**src/rtl/neokeon_round_const_xor_pipe.sv**
```systemverilog
// ============================================================================
// neokeon_round_const_xor_pipe
// Neokeon round-constant generator (forward/backward LFSR) XORed into one
// word of each accepted state, with valid/ready handshakes and 1-deep output.
// Revision: 1.0
// ============================================================================
`default_nettype none

module neokeon_round_const_xor_pipe #(
  parameter int         STATE_W  = 128,
  parameter int         WORD_W   = 32,
  parameter int         WORD_SEL = 0,
  parameter int         NUM_XORS = 17,
  parameter logic [7:0] RC_ENC   = 8'h80,
  parameter logic [7:0] RC_DEC   = 8'hD4
) (
  input  logic               clk,
  input  logic               rst,
  input  logic               start,
  input  logic               decrypt,
  input  logic               in_valid,
  output logic               in_ready,
  input  logic [STATE_W-1:0] in_state,
  output logic               out_valid,
  input  logic               out_ready,
  output logic [STATE_W-1:0] out_state,
  output logic [7:0]         out_rc,
  output logic               out_last,
  output logic               busy
);

  localparam int                CNT_W    = $clog2(NUM_XORS + 1);
  localparam int                SHIFT    = STATE_W - WORD_W * (WORD_SEL + 1);
  localparam logic [CNT_W-1:0]  CNT_LAST = CNT_W'(NUM_XORS - 1);

  typedef enum logic [0:0] {
    IDLE = 1'b0,
    RUN  = 1'b1
  } state_t;

  state_t             state;
  state_t             state_next;
  logic [7:0]         rc;
  logic [7:0]         rc_next;
  logic [CNT_W-1:0]   cnt;
  logic               mode;
  logic               transfer;
  logic               last_xfer;
  logic [STATE_W-1:0] rc_mask;

  assign busy      = (state == RUN);
  assign in_ready  = (state == RUN) && (!out_valid || out_ready);
  assign transfer  = in_valid && in_ready;
  assign last_xfer = transfer && (cnt == CNT_LAST);

  // Constant is zero-extended to a full word, then placed at word WORD_SEL (MSB first).
  assign rc_mask = {{(STATE_W-8){1'b0}}, rc} << SHIFT;

  // Forward step is GF(2^8) xtime; backward step is its exact inverse.
  always_comb begin
    rc_next = rc;
    if (!mode) begin
      rc_next = rc[7] ? ((rc << 1) ^ 8'h1B) : (rc << 1);
    end else begin
      rc_next = rc[0] ? (((rc ^ 8'h1B) >> 1) | 8'h80) : (rc >> 1);
    end
  end

  always_ff @(posedge clk or posedge rst) begin
    if (rst) begin
      state <= IDLE;
    end else begin
      state <= state_next;
    end
  end

  always_comb begin
    state_next = state;
    case (state)
      IDLE:    if (start) state_next = RUN;
      RUN:     if (last_xfer) state_next = IDLE;
      default: state_next = IDLE;
    endcase
  end

  always_ff @(posedge clk or posedge rst) begin
    if (rst) begin
      rc        <= RC_ENC;
      cnt       <= '0;
      mode      <= 1'b0;
      out_valid <= 1'b0;
      out_state <= '0;
      out_rc    <= 8'h00;
      out_last  <= 1'b0;
    end else begin
      if ((state == IDLE) && start) begin
        rc   <= decrypt ? RC_DEC : RC_ENC;
        cnt  <= '0;
        mode <= decrypt;
      end

      if (transfer) begin
        out_state <= in_state ^ rc_mask;
        out_rc    <= rc;
        out_last  <= (cnt == CNT_LAST);
        cnt       <= last_xfer ? '0 : cnt + 1'b1;
        rc        <= rc_next;
      end

      // A simultaneous drain and load keeps the register full.
      if (transfer) begin
        out_valid <= 1'b1;
      end else if (out_ready) begin
        out_valid <= 1'b0;
      end
    end
  end

endmodule

`default_nettype wire

```
**config.mk**
```make
export PLATFORM = ihp-sg13g2
export DESIGN_NAME = neokeon_round_const_xor_pipe
export DESIGN_NICKNAME = d
export VERILOG_FILES = /design/src/rtl/neokeon_round_const_xor_pipe.sv
export SDC_FILE = /design/constraint.sdc
export NUM_CORES = 1
export LEC_CHECK = 0
export BUFFER_PORTS_ARGS = -buffer_cell sg13g2_buf_2
export CORE_AREA = 17 17 178 261
export CTS_BUF_LIST = sg13g2_buf_8 sg13g2_buf_16
export DETAILED_ROUTE_END_ITERATION = 8
export DIE_AREA = 0 0 195 278
export GPL_ROUTABILITY_DRIVEN = 0
export GPL_TIMING_DRIVEN = 0
export HOLD_SLACK_MARGIN = 0.03
export PLACE_DENSITY_LB_ADDON = 0.05
export SLEW_MARGIN = 0
export SYNTH_ARGS = -nofsm -noshare
export SYNTH_HDL_FRONTEND = slang
export SYNTH_SLANG_ARGS = --single-unit
```
**constraint.sdc**
```tcl
create_clock -name clk -period 3.7 [get_ports clk]
set_clock_uncertainty 0.15 [all_clocks]
set_input_delay 0.74 -clock clk [delete_from_list [all_inputs] [get_ports clk]]
set_output_delay 0.74 -clock clk [all_outputs]
set_load 0.005 [all_outputs]
```
==> run summary <==
status -> finished, violations left
failing checks -> fanout limit
wire per inst -> 34.3 um
Initial Util -> 0.295
Top-Level Pins -> 274
drt pass-1 iters -> 4
relative slew slack -> 0.807
switching share of power -> 0.202
root buffer cell -> buf_8
global route overflow -> 0
post-synthesis xor/xnor area fraction -> 0.0190
Area Overhead vs Synth -> 38.2%
DIE AREA -> 54200 sq um
Syn Nets -> 542
final core occ -> 0.408
Metal3 wire len -> 13000 um
Residual DRC -> 0
complex-gate fraction of the synthesized area -> 0.0285
Post-Place Worst Slack -> 0.602 ns
CP max FO -> 8
critical path class -> input pin to flop
vias in the first global route -> 5052
Post-CTS Resized -> 0
CP Launch Type -> input pin
fin crit share -> 0.702
main combinational cell family by area after synthesis -> multiplexers
Worst Path Required -> 3.80 ns
most common flop cell mapped by yosys -> dfrbpq_1
Max Slew Vio Count -> 0
Pleak -> 1570 nW
shortest period the worst path allows -> 2.60 ns
vias per std cell -> 5.53
Min Hold Slack -> 0.133 ns
Worst setup EP type -> flop
die height -> 278 um
width of the die -> 195 um
Max H-tree Level -> 5
Core Region -> 38800 sq um
first-pass GRT wire length -> 39500 um
GRT Total Usage -> 0.0668
Hold WC Path Type -> flop to flop
Clock Latency Late Sink -> 0.37 ns
Metal4 Wirelength -> 273 um
Slew @ Worst Pin -> 0.484 ns
Setup TNS -> 0 ns
Antenna Cells -> 0
Routed Antenna Nets -> 0
# nets final -> 915
Post CTS Setup Buffer Count -> 0
switching power -> 1.30 mW
CTS Buffer Depth -> 3
PwrDens -> 408 nW/um^2
post-synthesis cell type count -> 28
Syn Std Cell Area -> 11400 sq um
maxcap violations -> 0
multiplexer area fraction after synthesis -> 0.208
Detailed Place HPWL -> 21700 um
clock transition at the registers of the reported paths -> 0.03 ns
Syn Inst Count -> 408
fmax -> 385 MHz
CTS Hold Bufs -> 0
Final setup viols -> 0
DRT iter0 DRCs -> 141
fraction of layout cells with a size suffix above 1 -> 0.449
Metal2 WL -> 13700 um
synth warn -> 1
final total power -> 6.46 mW
P_int -> 5.15 mW
largest net degree at the start of global routing -> 17
tap cell count -> 0
Worst EP arrival -> 2.70 ns
PnR worst setup slack -> 1.10 ns
Num CTS Buffers -> 49
Synth Register Bits -> 153
sequential-to-total area share from yosys stat -> 0.655
# fillers -> 2328
Fin. Hold Viols -> 0
Flop pwr share -> 0.500
RSZ-0062 raised after global routing -> no
DRT Wirelength -> 27000 um
DR vias -> 4350
CTS tree -> built
Clock Power Share -> 0.286
port bufs -> 273
Comb power frac -> 0.215
clock sinks -> 153
simple-gate portion of the synthesized area -> 0.0331
Avg Cell Area, Syn -> 28.1 sq um
FP Rows -> 64
pins over their fanout limit -> 1
initial antenna violation count -> 0
peak supply drop -> 8.13 mV
-- layer usage --
layer / GRT usage / part of all wire / vias to the layer above
Metal4: 0.00148 / 0.010 / 0
Metal3: 0.113 / 0.48 / 29
Metal2: 0.158 / 0.51 / 2007
Metal5: 0 / 0 / -
Metal1: - / - / 2314
-- stage by stage --
step           instance area [sq um]  cells
2_1_floorplan                  11400    408
3_3_place_gp                   13900    681
3_5_place_dp                   14300    730
4_1_cts                        15800    786
5_1_grt                        15800    786
6_report                       15800    786
-- power by group through the flow --
stage	clock network (mW)	registers, mW	logic [mW]
5_1_grt	1.96	3.28	1.52
3_3_place_gp	0	3.25	1.36
6_report	1.84	3.23	1.39
4_1_cts	1.88	3.24	1.42
2_1_floorplan	0	3.22	0.755
3_5_place_dp	0	3.24	1.42
-- Yosys cell counts (all sizes together) (4+ instances only) --
| master | count | area share |
|---|---|---|
| mux2 | 131 | 0.21 |
| inv | 4 | 0.0019 |
| nand2 | 17 | 0.011 |
| nand3 | 10 | 0.0079 |
| nor2 | 6 | 0.0038 |
| buf | 28 | 0.054 |
| a21oi | 7 | 0.0055 |
| dfrbpq | 153 | 0.65 |
| xnor2 | 10 | 0.013 |
| xor2 | 5 | 0.0063 |
| o21ai | 20 | 0.016 |
-- worst max-delay path, stage by stage --
cell and delay (ns):
buf_2 0.05, nand2b_2 0.10, nor2b_2 0.15, buf_16 0.10
buf_1 0.35, buf_16 0.17, buf_1 0.39, buf_16 0.18
buf_1 0.24, mux2_1 0.22
-- final cells by class --
cell class,instances,area (sq um),share of cell area
inverters,4,23.6,0.00149
plain buffers,28,622,0.0393
clock buffers,49,1500,0.0951
multi-input cells,223,3310,0.209
clock inverters,7,38.1,0.00241
repair buffers,322,2830,0.179
flip-flops and latches,153,7500,0.474
-- cell families after synthesis --
kind of cell	Yosys count
flip-flops	153
multiplexers	131
AND/OR/NAND/NOR	44
AO/OA/AOI/OAI	33
buffers and inverters	32
XOR/XNOR	15
-- state kept, by name, summed over array words and instances (netlist names) --
signal	flops
out_valid	1
rc	8
busy	1
out_rc	8
mode	1
cnt	5
out_last	1
out_state	128
-- layout by cell type, fill, tap and decap left out, types with 6 or more instances in the layout --
master    instances
nand2_1          16
buf_1            54
inv_1            10
a21oi_1           7
nor2_1            6
xnor2_1          10
buf_16           23
nand3_1          10
buf_8            40
mux2_1          127
o21ai_1          20
dfrbpq_1        153
buf_2           278
-- path summary, 6_finish.rpt --
check	end	cells after the start	slack, ns	start
worst min-delay path	out_state[98]	2	0.13	out_state[98]
worst max register to register	out_state[31]	9	1.31	busy
worst max-delay path	out_state[31]	10	1.10	out_ready
min in group asynchronous	rc[6]	4	0.78	rst
worst min register to register	out_state[98]	2	0.13	out_state[98]
max in group asynchronous	out_state[70]	6	1.99	rst
(Power assumes the default switching activity.)
